[config.mk]
export PLATFORM = asap7
export DESIGN_NAME = hdlverifier_capture_ctrl_flat
export DESIGN_NICKNAME = d
export VERILOG_FILES = /design/src/rtl/hdlverifier_capture_ctrl_if.sv /design/src/rtl/hdlverifier_capture_ctrl.sv /design/src/flat_wrapper.sv
export SDC_FILE = /design/constraint.sdc
export NUM_CORES = 1
export LEC_CHECK = 0
export ABC_AREA = 1
export BUFFER_PORTS_ARGS = -buffer_cell BUFx4_ASAP7_75t_R
export CAP_MARGIN = 15
export CORE_MARGIN = 1
export CORE_UTILIZATION = 45
export CORNER = TC
export CTS_CLUSTER_DIAMETER = 40
export DETAILED_ROUTE_END_ITERATION = 8
export PLACE_DENSITY = 0.66
export SLEW_MARGIN = 30
export SYNTH_ARGS = -nofsm -noshare
export SYNTH_HDL_FRONTEND = slang
export SYNTH_SLANG_ARGS = --single-unit
[constraint.sdc]
# times in ps, capacitances in fF
create_clock -name clk -period 886 [get_ports clk]
set_input_delay 177.2 -clock clk [delete_from_list [all_inputs] [get_ports clk]]
set_output_delay 177.2 -clock clk [all_outputs]
set_load 1 [all_outputs]
[src/rtl/hdlverifier_capture_ctrl_if.sv]
// Host/comparator side bus of the capture controller: arm/trigger controls in,
// capture RAM write port and trigger-position status out.
interface hdlverifier_capture_ctrl_if #(
  parameter int ADDR_W = 10,
  parameter int NTRIG  = 4
);
  logic              clk_enable;
  logic              arm;
  logic              abort;
  logic              force_trig;
  logic [NTRIG-1:0]  trig_in;
  logic [NTRIG-1:0]  trig_mask;
  logic              trig_and;
  logic [ADDR_W-1:0] pre_count;

  logic              wr_en;
  logic [ADDR_W-1:0] wr_addr;
  logic [ADDR_W-1:0] trig_addr;
  logic [ADDR_W-1:0] start_addr;
  logic              busy;
  logic              waiting;
  logic              done;

  modport master (
    output clk_enable, arm, abort, force_trig, trig_in, trig_mask, trig_and, pre_count,
    input  wr_en, wr_addr, trig_addr, start_addr, busy, waiting, done
  );

  modport slave (
    input  clk_enable, arm, abort, force_trig, trig_in, trig_mask, trig_and, pre_count,
    output wr_en, wr_addr, trig_addr, start_addr, busy, waiting, done
  );
endinterface

[src/rtl/hdlverifier_capture_ctrl.sv]
// Sequences one capture window into a circular RAM: pre-trigger fill, trigger
// wait with mask/AND/OR combining, post-trigger fill, then reports positions.
module hdlverifier_capture_ctrl #(
  parameter int ADDR_W = 10,
  parameter int NTRIG  = 4
) (
  input  logic clk,
  input  logic reset,
  hdlverifier_capture_ctrl_if.slave bus
);

  localparam logic [2:0] IDLE      = 3'd0;
  localparam logic [2:0] PREFILL   = 3'd1;
  localparam logic [2:0] WAIT_TRIG = 3'd2;
  localparam logic [2:0] POST      = 3'd3;
  localparam logic [2:0] DONE      = 3'd4;

  logic [2:0]        state_q, state_d;
  logic [ADDR_W-1:0] wrAddr_q, wrAddr_d;
  logic [ADDR_W-1:0] trigAddr_q, trigAddr_d;
  logic [ADDR_W-1:0] startAddr_q, startAddr_d;
  logic [ADDR_W-1:0] preCnt_q, preCnt_d;
  logic [ADDR_W-1:0] sampleCnt_q, sampleCnt_d;
  logic [ADDR_W-1:0] postCnt_q, postCnt_d;
  logic [NTRIG-1:0]  mask_q, mask_d;
  logic              andMode_q, andMode_d;

  logic              busy;
  logic              combTrig;
  logic              trigHit;
  logic [ADDR_W-1:0] postLoad;

  always_comb begin
    combTrig = 1'b0;
    if (mask_q != '0) begin
      if (andMode_q) combTrig = &(bus.trig_in | ~mask_q);
      else           combTrig = |(bus.trig_in & mask_q);
    end
  end

  assign trigHit  = (state_q == WAIT_TRIG) && (combTrig || bus.force_trig);
  assign postLoad = {ADDR_W{1'b1}} - preCnt_q;

  always_comb begin
    state_d     = state_q;
    wrAddr_d    = wrAddr_q;
    trigAddr_d  = trigAddr_q;
    startAddr_d = startAddr_q;
    preCnt_d    = preCnt_q;
    sampleCnt_d = sampleCnt_q;
    postCnt_d   = postCnt_q;
    mask_d      = mask_q;
    andMode_d   = andMode_q;

    if (bus.clk_enable) begin
      if (bus.abort) begin
        state_d = IDLE;
      end else begin
        case (state_q)
          IDLE, DONE: begin
            // An ADDR_W-bit pre_count can never exceed DEPTH-1, so it is already clamped.
            if (bus.arm) begin
              mask_d      = bus.trig_mask;
              andMode_d   = bus.trig_and;
              preCnt_d    = bus.pre_count;
              wrAddr_d    = '0;
              sampleCnt_d = '0;
              state_d     = (bus.pre_count != '0) ? PREFILL : WAIT_TRIG;
            end
          end
          PREFILL: begin
            wrAddr_d    = wrAddr_q + ADDR_W'(1);
            sampleCnt_d = sampleCnt_q + ADDR_W'(1);
            if (sampleCnt_q + ADDR_W'(1) == preCnt_q) state_d = WAIT_TRIG;
          end
          WAIT_TRIG: begin
            wrAddr_d = wrAddr_q + ADDR_W'(1);
            if (trigHit) begin
              trigAddr_d  = wrAddr_q;
              startAddr_d = wrAddr_q - preCnt_q;
              postCnt_d   = postLoad;
              state_d     = (postLoad != '0) ? POST : DONE;
            end
          end
          POST: begin
            wrAddr_d  = wrAddr_q + ADDR_W'(1);
            postCnt_d = postCnt_q - ADDR_W'(1);
            if (postCnt_q == ADDR_W'(1)) state_d = DONE;
          end
          default: state_d = IDLE;
        endcase
      end
    end
  end

  always_ff @(posedge clk) begin
    if (reset) begin
      state_q     <= IDLE;
      wrAddr_q    <= '0;
      trigAddr_q  <= '0;
      startAddr_q <= '0;
      preCnt_q    <= '0;
      sampleCnt_q <= '0;
      postCnt_q   <= '0;
      mask_q      <= '0;
      andMode_q   <= 1'b0;
    end else begin
      state_q     <= state_d;
      wrAddr_q    <= wrAddr_d;
      trigAddr_q  <= trigAddr_d;
      startAddr_q <= startAddr_d;
      preCnt_q    <= preCnt_d;
      sampleCnt_q <= sampleCnt_d;
      postCnt_q   <= postCnt_d;
      mask_q      <= mask_d;
      andMode_q   <= andMode_d;
    end
  end

  assign busy           = (state_q == PREFILL) || (state_q == WAIT_TRIG) || (state_q == POST);
  assign bus.busy       = busy;
  assign bus.wr_en      = busy & bus.clk_enable;
  assign bus.wr_addr    = wrAddr_q;
  assign bus.trig_addr  = trigAddr_q;
  assign bus.start_addr = startAddr_q;
  assign bus.waiting    = (state_q == WAIT_TRIG);
  assign bus.done       = (state_q == DONE);

endmodule

[src/flat_wrapper.sv]
// flat-port wrapper written by rule: the top's interface ports become plain ports
module hdlverifier_capture_ctrl_flat 
#(
  parameter int ADDR_W = 10,
  parameter int NTRIG  = 4
)
  (clk, reset, bus_clk_enable, bus_arm, bus_abort, bus_force_trig, bus_trig_in, bus_trig_mask, bus_trig_and, bus_pre_count, bus_wr_en, bus_wr_addr, bus_trig_addr, bus_start_addr, bus_busy, bus_waiting, bus_done);
  hdlverifier_capture_ctrl_if #(.ADDR_W(ADDR_W), .NTRIG(NTRIG)) bus_i ();
  input  logic clk;
  input  logic reset;
  input wire logic [$bits(bus_i.clk_enable)-1:0] bus_clk_enable;
  input wire logic [$bits(bus_i.arm)-1:0] bus_arm;
  input wire logic [$bits(bus_i.abort)-1:0] bus_abort;
  input wire logic [$bits(bus_i.force_trig)-1:0] bus_force_trig;
  input wire logic [$bits(bus_i.trig_in)-1:0] bus_trig_in;
  input wire logic [$bits(bus_i.trig_mask)-1:0] bus_trig_mask;
  input wire logic [$bits(bus_i.trig_and)-1:0] bus_trig_and;
  input wire logic [$bits(bus_i.pre_count)-1:0] bus_pre_count;
  output wire logic [$bits(bus_i.wr_en)-1:0] bus_wr_en;
  output wire logic [$bits(bus_i.wr_addr)-1:0] bus_wr_addr;
  output wire logic [$bits(bus_i.trig_addr)-1:0] bus_trig_addr;
  output wire logic [$bits(bus_i.start_addr)-1:0] bus_start_addr;
  output wire logic [$bits(bus_i.busy)-1:0] bus_busy;
  output wire logic [$bits(bus_i.waiting)-1:0] bus_waiting;
  output wire logic [$bits(bus_i.done)-1:0] bus_done;
  assign bus_i.clk_enable = bus_clk_enable;
  assign bus_i.arm = bus_arm;
  assign bus_i.abort = bus_abort;
  assign bus_i.force_trig = bus_force_trig;
  assign bus_i.trig_in = bus_trig_in;
  assign bus_i.trig_mask = bus_trig_mask;
  assign bus_i.trig_and = bus_trig_and;
  assign bus_i.pre_count = bus_pre_count;
  assign bus_wr_en = bus_i.wr_en;
  assign bus_wr_addr = bus_i.wr_addr;
  assign bus_trig_addr = bus_i.trig_addr;
  assign bus_start_addr = bus_i.start_addr;
  assign bus_busy = bus_i.busy;
  assign bus_waiting = bus_i.waiting;
  assign bus_done = bus_i.done;
  hdlverifier_capture_ctrl #(.ADDR_W(ADDR_W), .NTRIG(NTRIG)) u_core (.clk(clk), .reset(reset), .bus(bus_i));
endmodule
==> Word level (Yosys, flattened, before mapping) <==
Index checks and enable logic that the tools add are counted.
{ "word_totals": {"ff_bits": 68, "input_bits": 25, "out_inout_bits": 34, "word_cells": 67} }
{ "classes": {"addsub": 5, "eq_ne": 12, "n_mux": 15, "bitwise": 5, "reduce_logical": 21} }
{ "op_table": {"columns": ["op", "count"], "rows": [
  ["$pmux 10 s2", 3],
  ["$reduce_and 4->1", 6],
  ["$add 10x1->10 const B", 2],
  ["$mux 10", 2],
  ["$reduce_bool 10->1", 2],
  ["$mux 3", 6],
  ["$pmux 3 s4", 1],
  ["$eq 10x1->1 const B", 1],
  ["$eq 10x10->1", 1],
  ["$sub 10x1->10 const B", 1],
  ["$sub 10x10->10", 1],
  ["$sub 10x10->10 const A", 1],
  ["$ne 3x2->1 const B", 3],
  ["$eq 3x2->1 const B", 2],
  ["$reduce_bool 2->1", 3],
  ["$reduce_and 5->1", 1],
  ["$and 4x4->4", 1],
  ["$not 4->4", 1],
  ["$or 4x4->4", 1],
  ["$reduce_bool 4->1", 1],
  ["$reduce_or 4->1", 1],
  ["$eq 3x1->1 const B", 1],
  ["$eq 3x3->1 const B", 1],
  ["$logic_not 3->1", 1],
  ["11 further kinds", 14]
]} }

==> Logic depth before layout (Yosys ltp) <==
Gate-level depths: netlist (run 1).
{ "logic_depth": {"word_depth": 10, "ltp_mapped": 13, "depth_no_buf": 12} }

==> Worst setup path after synthesis (run 1) <==
No wires, ideal clock.
{ "synth_path": {"path_kind": "input to register", "startpoint": "in bus_clk_enable", "endpoint": "reg u_core.wrAddr_q[5], in the netlist u_core.bus.wr_addr[5]", "setup_time_ps": 20.3, "t_arrival_ps": 408.5, "slack_ps": 457.2, "path_stages": 10, "n_path_buf": 1, "cell_sequence": "INVx1 -> NOR2x1 -> AND3x1 -> BUFx3 -> AO21x1 -> AND3x1 -> AND3x1 -> NAND2x1 -> NAND2x1 -> AND3x1"} }
{ "synth_via": {"elab_chain_cells": 1} }
{ "synth_rtl": {"columns": ["item", "line", "source"], "rows": [
  ["from (decl)", "flat_wrapper.sv:11", "input wire logic [$bits(bus_i.clk_enable)-1:0] bus_clk_enable;"],
  ["$reduce_and 4->1 (no line)", null, null],
  ["to (signal assigned)", "hdlverifier_capture_ctrl.sv:109", "wrAddr_q <= wrAddr_d;"],
  ["to (decl)", "hdlverifier_capture_ctrl.sv:19", "logic [ADDR_W-1:0] wrAddr_q, wrAddr_d;"]
]} }
No other way between the ends.
A chain may end at the register's enable or synchronous reset.

==> Worst setup path after layout (run 1) <==
Ends and elaborated chain as after synthesis.

==> key figures, run 1 <==
Worst setup path
  – Endpoint type of the worst setup path: register
  – Worst R2R End: u_core.bus.start_addr[9]$_SDFFE_PP0P_
  – Worst path bufs/invs: 2
  – Worst Reg-to-Reg Cells: 12
  – Critical-path cell list: BUFx4 -> INVx1 -> NOR2x1 -> AND3x1 -> AO21x1 -> AND3x1 -> AND3x1 -> NAND2x1 -> NAND2x1 -> AND3x1
  – Max FO, Critical Path: 19
  – Worst path top cell family by delay: simple AND/OR/NAND/NOR gates
  – Reg2Reg Launch Point: u_core.preCnt_q[0]$_SDFFE_PP0P_
  – CP required: 937 ps
  – Worst path slowest cell: AND3x1
  – Crit start category: input pin
  – CP Launch Point: bus_clk_enable
  – R2R setup slack: 481 ps
  – Most used cell, CP: AND3x1
  – Crit path DAT: about 500 ps
  – Critical path class: in2reg
  – Crit path largest cell delay: between 80 and 90 ps

Timing
  – Slew of the pin with the lowest slew margin: roughly 150 ps
  – Max Clk Rate: between 2000 and 2500 MHz
  – Final hold vios: 0
  – Fin. max-slew vios: 0
  – Relative slew margins: 54.6%
  – Setup-failing EPs final: 0
  – Setup TNS: 0 ps
  – RSZ-0062 raised after global routing: no
  – Tmin final: around 450 ps
  – Fin crit share: 50.6%
  – Skew final: 4.60 ps

Route
  – Average wire per standard cell: 1.93 um
  – DRT iter0 DRCs: 84
  – Via density: 6.76
  – Final wirelength: around 1.3 mm
  – Drc violations: 0
  – M2 wire length: 529 um
  – M3 WL post-DR: 633 um
  – M4 Wirelength: 119 um
  – Post-route ant nets: 0
  – Initial DRT Pass Iterations: 4
  – Via count: 4605

Pwr
  – P_sw: 55.4 uW
  – P_leak: 0.0733 uW
  – Peak VDD IR: 0.000797 V
  – Seq pwr share: between 40% and 50%
  – Power Total: 202 uW
  – Clock share of power: 35.2%
  – Sw Ratio: 27.4%
  – Pint: 147 uW
  – Pwr Density: ~2800 nW/um^2
  – Logic gate share of total power: 17.3%

Clock network
  – Total clock sinks: 68
  – Post-CTS setup buffers: 0
  – CTS Buf Count: 9
  – CTS tree: built
  – CTS max path bufs: 2
  – Clock Pin Slew Worst Setup and Hold Paths: 23 ps
  – Post-CTS Hold Buffers: 0
  – Htree depth: 3
  – Clock Tree Root: BUFx4
  – Cts repair resizes: 0
  – Worst skew pair latency: 64 ps

GRT
  – Total GRT Usage: 8.54%
  – Overflow after GRT: 0
  – First-pass GRT wire length: 2.11 mm
  – Largest net degree at the start of global routing: 42
  – Number of global-route vias before repair: 4293

Placement
  – Post-DP HPWL: 1.05 mm
  – Placed cells: between 600 and 700
  – Buffers on Ports: 58
  – Final GP Congestion: 0.554

Logic synthesis
  – Post-Syn Area: between 60 and 70 um^2
  – Compound-Gate Fraction of Synth Area: 30.3%
  – Yosys reg bits: 68
  – Ys Warns: 1
  – Adder-cell area share of the yosys netlist: less than 1%
  – Main combinational cell family by area after synthesis: compound AO/OA/AOI/OAI gates
  – Register area share after synthesis: 30.8%
  – Simple-Gate Fraction of Synth Area: 22.4%
  – Post-Syn Nets: 567
  – Netlist cell types: 35
  – Xor/xnor share of the synthesized area: 6.51%
  – Syn avg cell area: around 0.12 um^2
  – Cells after synthesis: 539

Finish
  – Synth-to-Final Area Change: 13.3%
  – Antenna cell count: 0
  – FILL cells: 737
  – Final std cells w/o fill: 681
  – Most common cell after layout, fill and taps aside: INVx1
  – Share of layout cells above drive strength 1: a little under two fifths
  – Commonest non-fill, non-tap cells in the layout: INVx1 (87), OA21x2 (86), DFFHQNx1 (68)
  – Fin nets: 616

Worst hold path
  – Worst Hold End: u_core.postCnt_q[3]$_SDFFE_PP0P_
  – Hold-critical path depth: 2
  – Hold Path Origin: u_core.postCnt_q[3]$_SDFFE_PP0P_
  – Hold Crit Class: reg2reg

Floorplanning
  – Die Area: 195 um^2
  – Row count: 44
  – Initial Util: between 40% and 50%
  – I/O pin count: just under 60
  – Die height: ~14 um
  – Die W: about 14 um
  – Core area: 142 um^2

Flow run
  – Max-Cap Viols: 0

Outcome
  – Status: finished, final reports clean
[flip-flops by register name (all words and copies together) (netlist names)]
| register | flops |
|---|---|
| u_core.andMode_q | 1 |
| u_core.bus.start_addr | 10 |
| u_core.bus.trig_addr | 10 |
| u_core.bus.wr_addr | 10 |
| u_core.mask_q | 4 |
| u_core.postCnt_q | 10 |
| u_core.preCnt_q | 10 |
| u_core.sampleCnt_q | 10 |
| u_core.state_q | 3 |
[routing by layer]
| metal | track usage (%) | vias up | part of all wire, % |
|---|---|---|---|
| M1 | - | 1871 | - |
| M4 | 3.10 | 46 | 9.0 |
| M5 | 2.30 | 0 | 2.6 |
| M7 | 0 | - | 0 |
| M3 | 16.4 | 215 | 48 |
| M6 | 0 | 0 | 0 |
| M2 | 19.7 | 2473 | 40 |
[worst max-delay path by stage]
stage,cells past startpoint,endpoint
6_report,10,u_core.bus.wr_addr[5]$_SDFFE_PP0P_
5_1_grt,8,u_core.bus.start_addr[7]$_SDFFE_PP0P_
4_1_cts,10,u_core.bus.wr_addr[5]$_SDFFE_PP0P_
3_5_place_dp,10,u_core.bus.wr_addr[5]$_SDFFE_PP0P_
3_3_place_gp,10,u_core.bus.wr_addr[5]$_SDFFE_PP0P_
2_1_floorplan,10,u_core.bus.wr_addr[5]$_SDFFE_PP0P_
[layout make-up]
cell class	count	area, um^2	area share (%)
Clock inverter	4	0.335	0.459
Clock buffer	12	1.59	2.18
Multi-Input combinational cell	361	38.8	53.1
Inverter	89	3.92	5.37
Tap cell	88	2.57	3.51
Sequential cell	68	19.8	27.2
Timing Repair Buffer	59	6.01	8.23
[synth_stat cells]
library cell  number  area, um^2
INVx1             87        3.81
OA21x2            86        8.78
DFFHQNx1          68        19.8
NAND2x1           41        3.59
NOR2x1            36        3.15
AOI21x1           28        3.27
AO21x1            23        2.01
AND3x1            22        1.92
AND2x2            21        1.84
OAI21x1           18        2.10
BUFx2             16        1.17
XOR2x2            15        2.41
XNOR2x2            9        1.44
AO32x1             7       0.816
OR3x1              7       0.612
AO22x1             6       0.787
NAND3x1            6       0.962
OA211x2            6       0.700
NOR3x1             5       0.802
AND4x1             3       0.306
BUFx6f             3       0.437
FAx1               3       0.612
NOR2x2             3       0.437
OAI22x1            3       0.437
OR4x1              3       0.306
AOI211x1           2       0.350
INVx2              2       0.117
NAND2x2            2       0.292
XOR2x1             2       0.350
AND5x1             1       0.117
AO221x1            1       0.146
AOI22x1            1       0.146
BUFx12f            1       0.262
BUFx3              1      0.0875
OR2x2              1      0.0875
[power groups by stage]
stage | clock network [uW] | logic [uW] | registers, uW
after floorplan | 0 | 29.6 | 98.8
after global placement | 0 | 35.0 | 99.8
after detailed placement | 0 | 35.1 | 99.8
after CTS | 71.6 | 35.2 | 95.9
after global routing | 74.7 | 36.8 | 96.0
final | 71.1 | 35.0 | 95.9
[through the flow]
| stage | area, um^2 | utilization [%] | hold WS, ps | setup WS [ps] |
|---|---|---|---|---|
| 2_1_floorplan | 64.5 | - | 64.3 | 457 |
| 5_1_grt | 73.0 | 51.5 | 69.1 | 421 |
| 3_3_place_gp | 71.1 | 50.1 | 66.3 | 375 |
| 6_report | 73.0 | 51.5 | 66.7 | 437 |
| 4_1_cts | 73.0 | 51.5 | 66.9 | 440 |
| 3_5_place_dp | 71.1 | 50.1 | 66.7 | 367 |
[kinds of logic after synthesis]
| family | Yosys count |
|---|---|
| compound gates | 181 |
| simple gates | 151 |
| buf+inv | 110 |
| flops | 68 |
| xor+xnor | 26 |
| fa+ha+maj | 3 |
[tightest hold or removal path: cells and delay by family, from the launching register on]
| kind | cells | cell delay [ps] |
|---|---|---|
| DFF | 1 | 53 |
| AOI/OAI and AO/OA | 2 | 29 |
Power figures use the tool's default switching activity.
==> inputs of run 2 (changes only) <==
Settings changed: PLACE_DENSITY 0.66 to 0.68.
Clock period 886 ps to 410 ps, I/O delays scaled along.
==> run 2 against run 1 <==
Combinational power increased by 120%. Utilization increased by 0.53 points. Largest power group unchanged. Global-route usage hardly changed. Largest cell class unchanged.
==> key figures, run 2 (synthesis gave the netlist of run 1 again) <==
Outcome
  – Status: finished, final reports clean

Timing
  – Relative slew margins: 74.5%
  – Setup-failing EPs final: 0
  – Final hold vios: 0
  – Skew final: between 3 and 4 ps
  – Max Clk Rate: 2730 MHz
  – RSZ-0062 raised after global routing: no
  – Setup TNS: 0 ps
  – Tmin final: 366 ps
  – Fin crit share: 89.3%
  – Slew of the pin with the lowest slew margin: 81.5 ps
  – Fin. max-slew vios: 0

GRT
  – First-pass GRT wire length: 2.11 mm
  – Number of global-route vias before repair: 4326
  – Total GRT Usage: 8.56%
  – Largest net degree at the start of global routing: 33
  – Overflow after GRT: 0

Worst setup path
  – CP required: 459 ps
  – Crit path largest cell delay: 84 ps
  – Crit path DAT: 415 ps
  – Critical-path cell list: NOR2x2 -> NAND2x2 -> NOR2x2 -> AOI21x1 -> NOR2x2 -> NAND2x2 -> OAI21x1 -> NOR2x1 -> AOI21x1 -> OAI21x1 -> NAND2x1 -> AOI21x1
  – Crit start category: register
  – Max FO, Critical Path: 8
  – Worst path bufs/invs: 0
  – Endpoint type of the worst setup path: register
  – Critical path class: reg2reg
  – Worst path slowest cell: DFFHQNx1
  – Worst path top cell family by delay: simple AND/OR/NAND/NOR gates

Pwr
  – Pwr Density: between 5000 and 6000 nW/um^2
  – Peak VDD IR: 0.00158 V
  – P_leak: approximately 0.075 uW

Floorplanning
  – Die Area: 195 um^2
  – Die W: 14.0 um
  – Row count: 44
  – Die height: around 14 um
  – Initial Util: 45.5%
  – I/O pin count: 59
  – Core area: 142 um^2

Placement
  – Buffers on Ports: 58
  – Final GP Congestion: 0.623
  – Post-DP HPWL: 1.03 mm
  – Placed cells: between 600 and 700

Finish
  – Antenna cell count: 0
  – FILL cells: 754
  – Synth-to-Final Area Change: 14.4%
  – Commonest non-fill, non-tap cells in the layout: INVx1 (87), OA21x2 (86), DFFHQNx1 (68)
  – Most common cell after layout, fill and taps aside: INVx1
  – Final std cells w/o fill: 694
  – Share of layout cells above drive strength 1: 38.4%
  – Fin nets: 629

Clock network
  – Post-CTS Hold Buffers: 0
  – CTS Buf Count: 9
  – Total clock sinks: 68
  – Cts repair resizes: 0
  – Clock Tree Root: BUFx4
  – Clock Pin Slew Worst Setup and Hold Paths: 23 ps
  – CTS max path bufs: 2
  – Worst skew pair latency: 63 ps
  – CTS tree: built
  – Htree depth: 3
  – Post-CTS setup buffers: 0

Route
  – Average wire per standard cell: ~1.9 um
  – Initial DRT Pass Iterations: 2
  – Via count: roughly 4700
  – Post-route ant nets: 0
  – DRT iter0 DRCs: 80
  – Drc violations: 0
  – Final wirelength: around 1.3 mm
  – Via density: 6.77

Flow run
  – Max-Cap Viols: 0

Worst hold path
  – Hold Crit Class: in2reg
[run 2: cell types whose count changed in the layout (fill, tap and decap cells not counted), sizes merged]
cell,change
BUF,+14
INV,-1
[run 2: metrics by stage]
step | cell area [um^2] | setup slack [ps] | hold slack, ps | power [uW] | utilization [%]
2_1_floorplan | 64.5 | 44.6 | 64.3 | 277 | -
3_3_place_gp | 72.2 | 52.8 | 66.5 | 292 | 50.9
3_5_place_dp | 72.2 | 45.6 | 66.4 | 293 | 50.9
4_1_cts | 73.8 | 45.4 | 45.0 | 416 | 52.0
5_1_grt | 73.8 | 29.6 | 41.8 | 427 | 52.0
6_report | 73.8 | 44.0 | 47.3 | 414 | 52.0
[run 2: layer usage]
metal	up-vias	GRT usage (%)	routed length, um
M2	2518	19.6	545
M4	41	2.25	104
M1	1896	-	-
M6	0	0	0
M7	-	0	0
M3	241	16.8	649
M5	0	2.86	37
[run 2: where the power goes]
part	internal [uW]	switching [uW]
clock network	56.5	73.1
logic	39.8	38.1
registers	201	5.42
total	297	117
[run 2: worst paths after layout]
check / end / slack, ps / depth (start not counted) / from
worst max-delay path: u_core.state_q[2]$_SDFFE_PP0P_ / 44 / 12 / u_core.sampleCnt_q[1]$_SDFFE_PP0P_
worst max register to register: u_core.state_q[2]$_SDFFE_PP0P_ / 44 / 12 / u_core.sampleCnt_q[1]$_SDFFE_PP0P_
worst min-delay path: u_core.mask_q[2]$_SDFFE_PP0P_ / 47 / 2 / bus_trig_mask[2]
worst min register to register: u_core.bus.start_addr[1]$_SDFFE_PP0P_ / 67 / 2 / u_core.bus.start_addr[1]$_SDFFE_PP0P_
[run 2: final cells by class]
cell class / count / area, um^2 / area share [%]
Clock inverter: 3 / 0.248 / 0.336
Sequential cell: 68 / 19.8 / 26.9
Clock buffer: 13 / 1.30 / 1.76
Timing Repair Buffer: 72 / 7.14 / 9.68
Inverter: 89 / 3.92 / 5.32
Tap cell: 88 / 2.57 / 3.48
Multi-Input combinational cell: 361 / 38.8 / 52.5
==> inputs of run 3 (changes only) <==
Settings changed: CELL_PAD_IN_SITES_DETAIL_PLACEMENT from default to 1, CELL_PAD_IN_SITES_GLOBAL_PLACEMENT from default to 1, CORE_UTILIZATION 45 to 42, PLACE_DENSITY 0.68 to default, PLACE_DENSITY_LB_ADDON from default to 0.1, REMOVE_ABC_BUFFERS from default to 1.
==> run 3 against run 2 <==
Setup slack lost 0.20 ps. Clock-buffer cell count shrank 4. Register-to-register slack barely moved. Sequential power about the same. Non-clock buffer count unchanged. Sequential cell count unchanged. Critical path type unchanged. Critical endpoint is now u_core.bus.start_addr[9]$_SDFFE_PP0P_. Highest routed layer unchanged.
==> key figures, run 3 (synthesis gave the netlist of run 1 again) <==
Flow run
  – Max-Cap Viols: 0

Worst setup path
  – CP required: around 460 ps
  – Crit path DAT: about 420 ps
  – Crit start category: register
  – Max FO, Critical Path: 4
  – Endpoint type of the worst setup path: register
  – Worst Reg-to-Reg Cells: 11
  – Critical path class: reg2reg

Clock network
  – Cts repair resizes: 0
  – Htree depth: 3
  – Post-CTS Hold Buffers: 0
  – CTS max path bufs: 2
  – Post-CTS setup buffers: 0
  – CTS tree: built
  – Worst skew pair latency: 64 ps
  – Total clock sinks: 68
  – Clock Tree Root: BUFx4
  – CTS Buf Count: 9
  – Clock Pin Slew Worst Setup and Hold Paths: approximately 24 ps

Route
  – M2 wire length: approximately 620 um
  – Average wire per standard cell: 2.13 um
  – Via count: 4806
  – Initial DRT Pass Iterations: 4
  – Final wirelength: 1.48 mm
  – Drc violations: 0
  – Post-route ant nets: 0
  – M4 Wirelength: 99 um
  – M3 WL post-DR: 721 um
  – DRT iter0 DRCs: 90
  – Via density: 6.92

Floorplanning
  – Die W: 14.4 um
  – Core area: 150 um^2
  – Die Area: roughly 210 um^2
  – Die height: 14.4 um
  – I/O pin count: 59
  – Initial Util: 43.1%
  – Row count: 45

GRT
  – First-pass GRT wire length: 2.32 mm
  – Largest net degree at the start of global routing: 26
  – Overflow after GRT: 0
  – Number of global-route vias before repair: 4686
  – Total GRT Usage: 8.88%

Pwr
  – Sw Ratio: 29.8%
  – Clock share of power: 30.4%
  – Pint: 287 uW
  – Seq pwr share: 50.3%
  – Logic gate share of total power: between 10% and 20%
  – Pwr Density: ~5600 nW/um^2
  – Peak VDD IR: 0.00138 V
  – P_leak: 0.0748 uW
  – P_sw: 122 uW

Timing
  – Fin crit share: 89.3%
  – Skew final: roughly 4.6 ps
  – Fin. max-slew vios: 0
  – Setup TNS: 0 ps
  – Relative slew margins: roughly 63%
  – Final hold vios: 0
  – Tmin final: roughly 370 ps
  – Setup-failing EPs final: 0
  – Slew of the pin with the lowest slew margin: 119 ps
  – Max Clk Rate: between 2000 and 3000 MHz
  – Final worst-path setup slack: approximately 44 ps
  – Hold_ws: roughly 46 ps
  – RSZ-0062 raised after global routing: no

Finish
  – Antenna cell count: 0
  – Commonest non-fill, non-tap cells in the layout: INVx1 (87), OA21x2 (86), DFFHQNx1 (68)
  – Design Area, Final: 73.7 um^2
  – Share of layout cells above drive strength 1: 38.3%
  – FF/Latch Area: 19.8 um^2
  – Synth-to-Final Area Change: 14.3%
  – Fin nets: 629
  – Multi-input logic area: 38.8 um^2
  – FILL cells: 1062
  – Most common cell after layout, fill and taps aside: INVx1

Outcome
  – Status: finished, final reports clean

Worst hold path
  – Hold-critical path depth: 2
  – Hold Crit Class: in2reg

Placement
  – Buffers on Ports: 58
  – Placed Area: around 72 um^2
  – Final GP Congestion: 0.575
  – Setup WS pre-CTS: around 41 ps
  – Post-DP HPWL: 1.14 mm
run 3: changes by cell type in the layout (fill, tap and decap cells not counted):
cell | previous run | this run
BUFx4f | 2 | 0
INVx3 | 2 | 4
INVx5 | 1 | 2
BUFx2 | 2 | 0
run 3: per-stage QoR:
stage / util [%] / cells / total power (uW)
3_5_place_dp: 48.3 / 680 / 294
3_3_place_gp: 48.3 / 680 / 293
5_1_grt: 49.3 / 695 / 423
6_report: 49.3 / 695 / 409
4_1_cts: 49.3 / 695 / 413
2_1_floorplan: - / 518 / 273
run 3: critical path, stage by stage (launching register included):
cell,delay [ps]
DFFHQNx1,66
NAND2x1,29
OA21x2,27
OAI22x1,14
FAx1,32
INVx1,21
FAx1,31
AO221x1,43
NAND3x1,13
AO22x1,29
XNOR2x2,29
OA21x2,20
run 3: area by class of cell:
class	instances	area share [%]
timing repair buffer	72	9.69
sequential	68	26.9
clock inverter	6	0.673
multi-input combinational	361	52.6
clock buffer	9	1.25
tap	90	3.56
inverter	89	5.32
run 3: path summary, 6_finish.rpt:
kind	slack (ps)	from	to
min	46	bus_trig_and	u_core.andMode_q$_SDFFE_PP0P_
max reg2reg	44	u_core.bus.wr_addr[0]$_SDFFE_PP0P_	u_core.bus.start_addr[9]$_SDFFE_PP0P_
min reg2reg	67	u_core.postCnt_q[3]$_SDFFE_PP0P_	u_core.postCnt_q[3]$_SDFFE_PP0P_
max	44	u_core.bus.wr_addr[0]$_SDFFE_PP0P_	u_core.bus.start_addr[9]$_SDFFE_PP0P_
run 3: routing by layer:
layer  part of all wire, %  global-route usage [%]
M2                      42                    20.2
M3                      49                    17.7
M4                     6.7                    2.58
M5                     2.6                    2.66
M6                       0                       0
M7                       0                       0
run 3: power by group through the flow:
stage / Clock [uW] / Combinational [uW] / Sequential [uW]
after floorplan: 0 / 58.8 / 214
after global placement: 0 / 78.7 / 214
after detailed placement: 0 / 79.2 / 214
after CTS: 127 / 79.5 / 206
after global routing: 134 / 82.9 / 206
final: 125 / 78.9 / 206
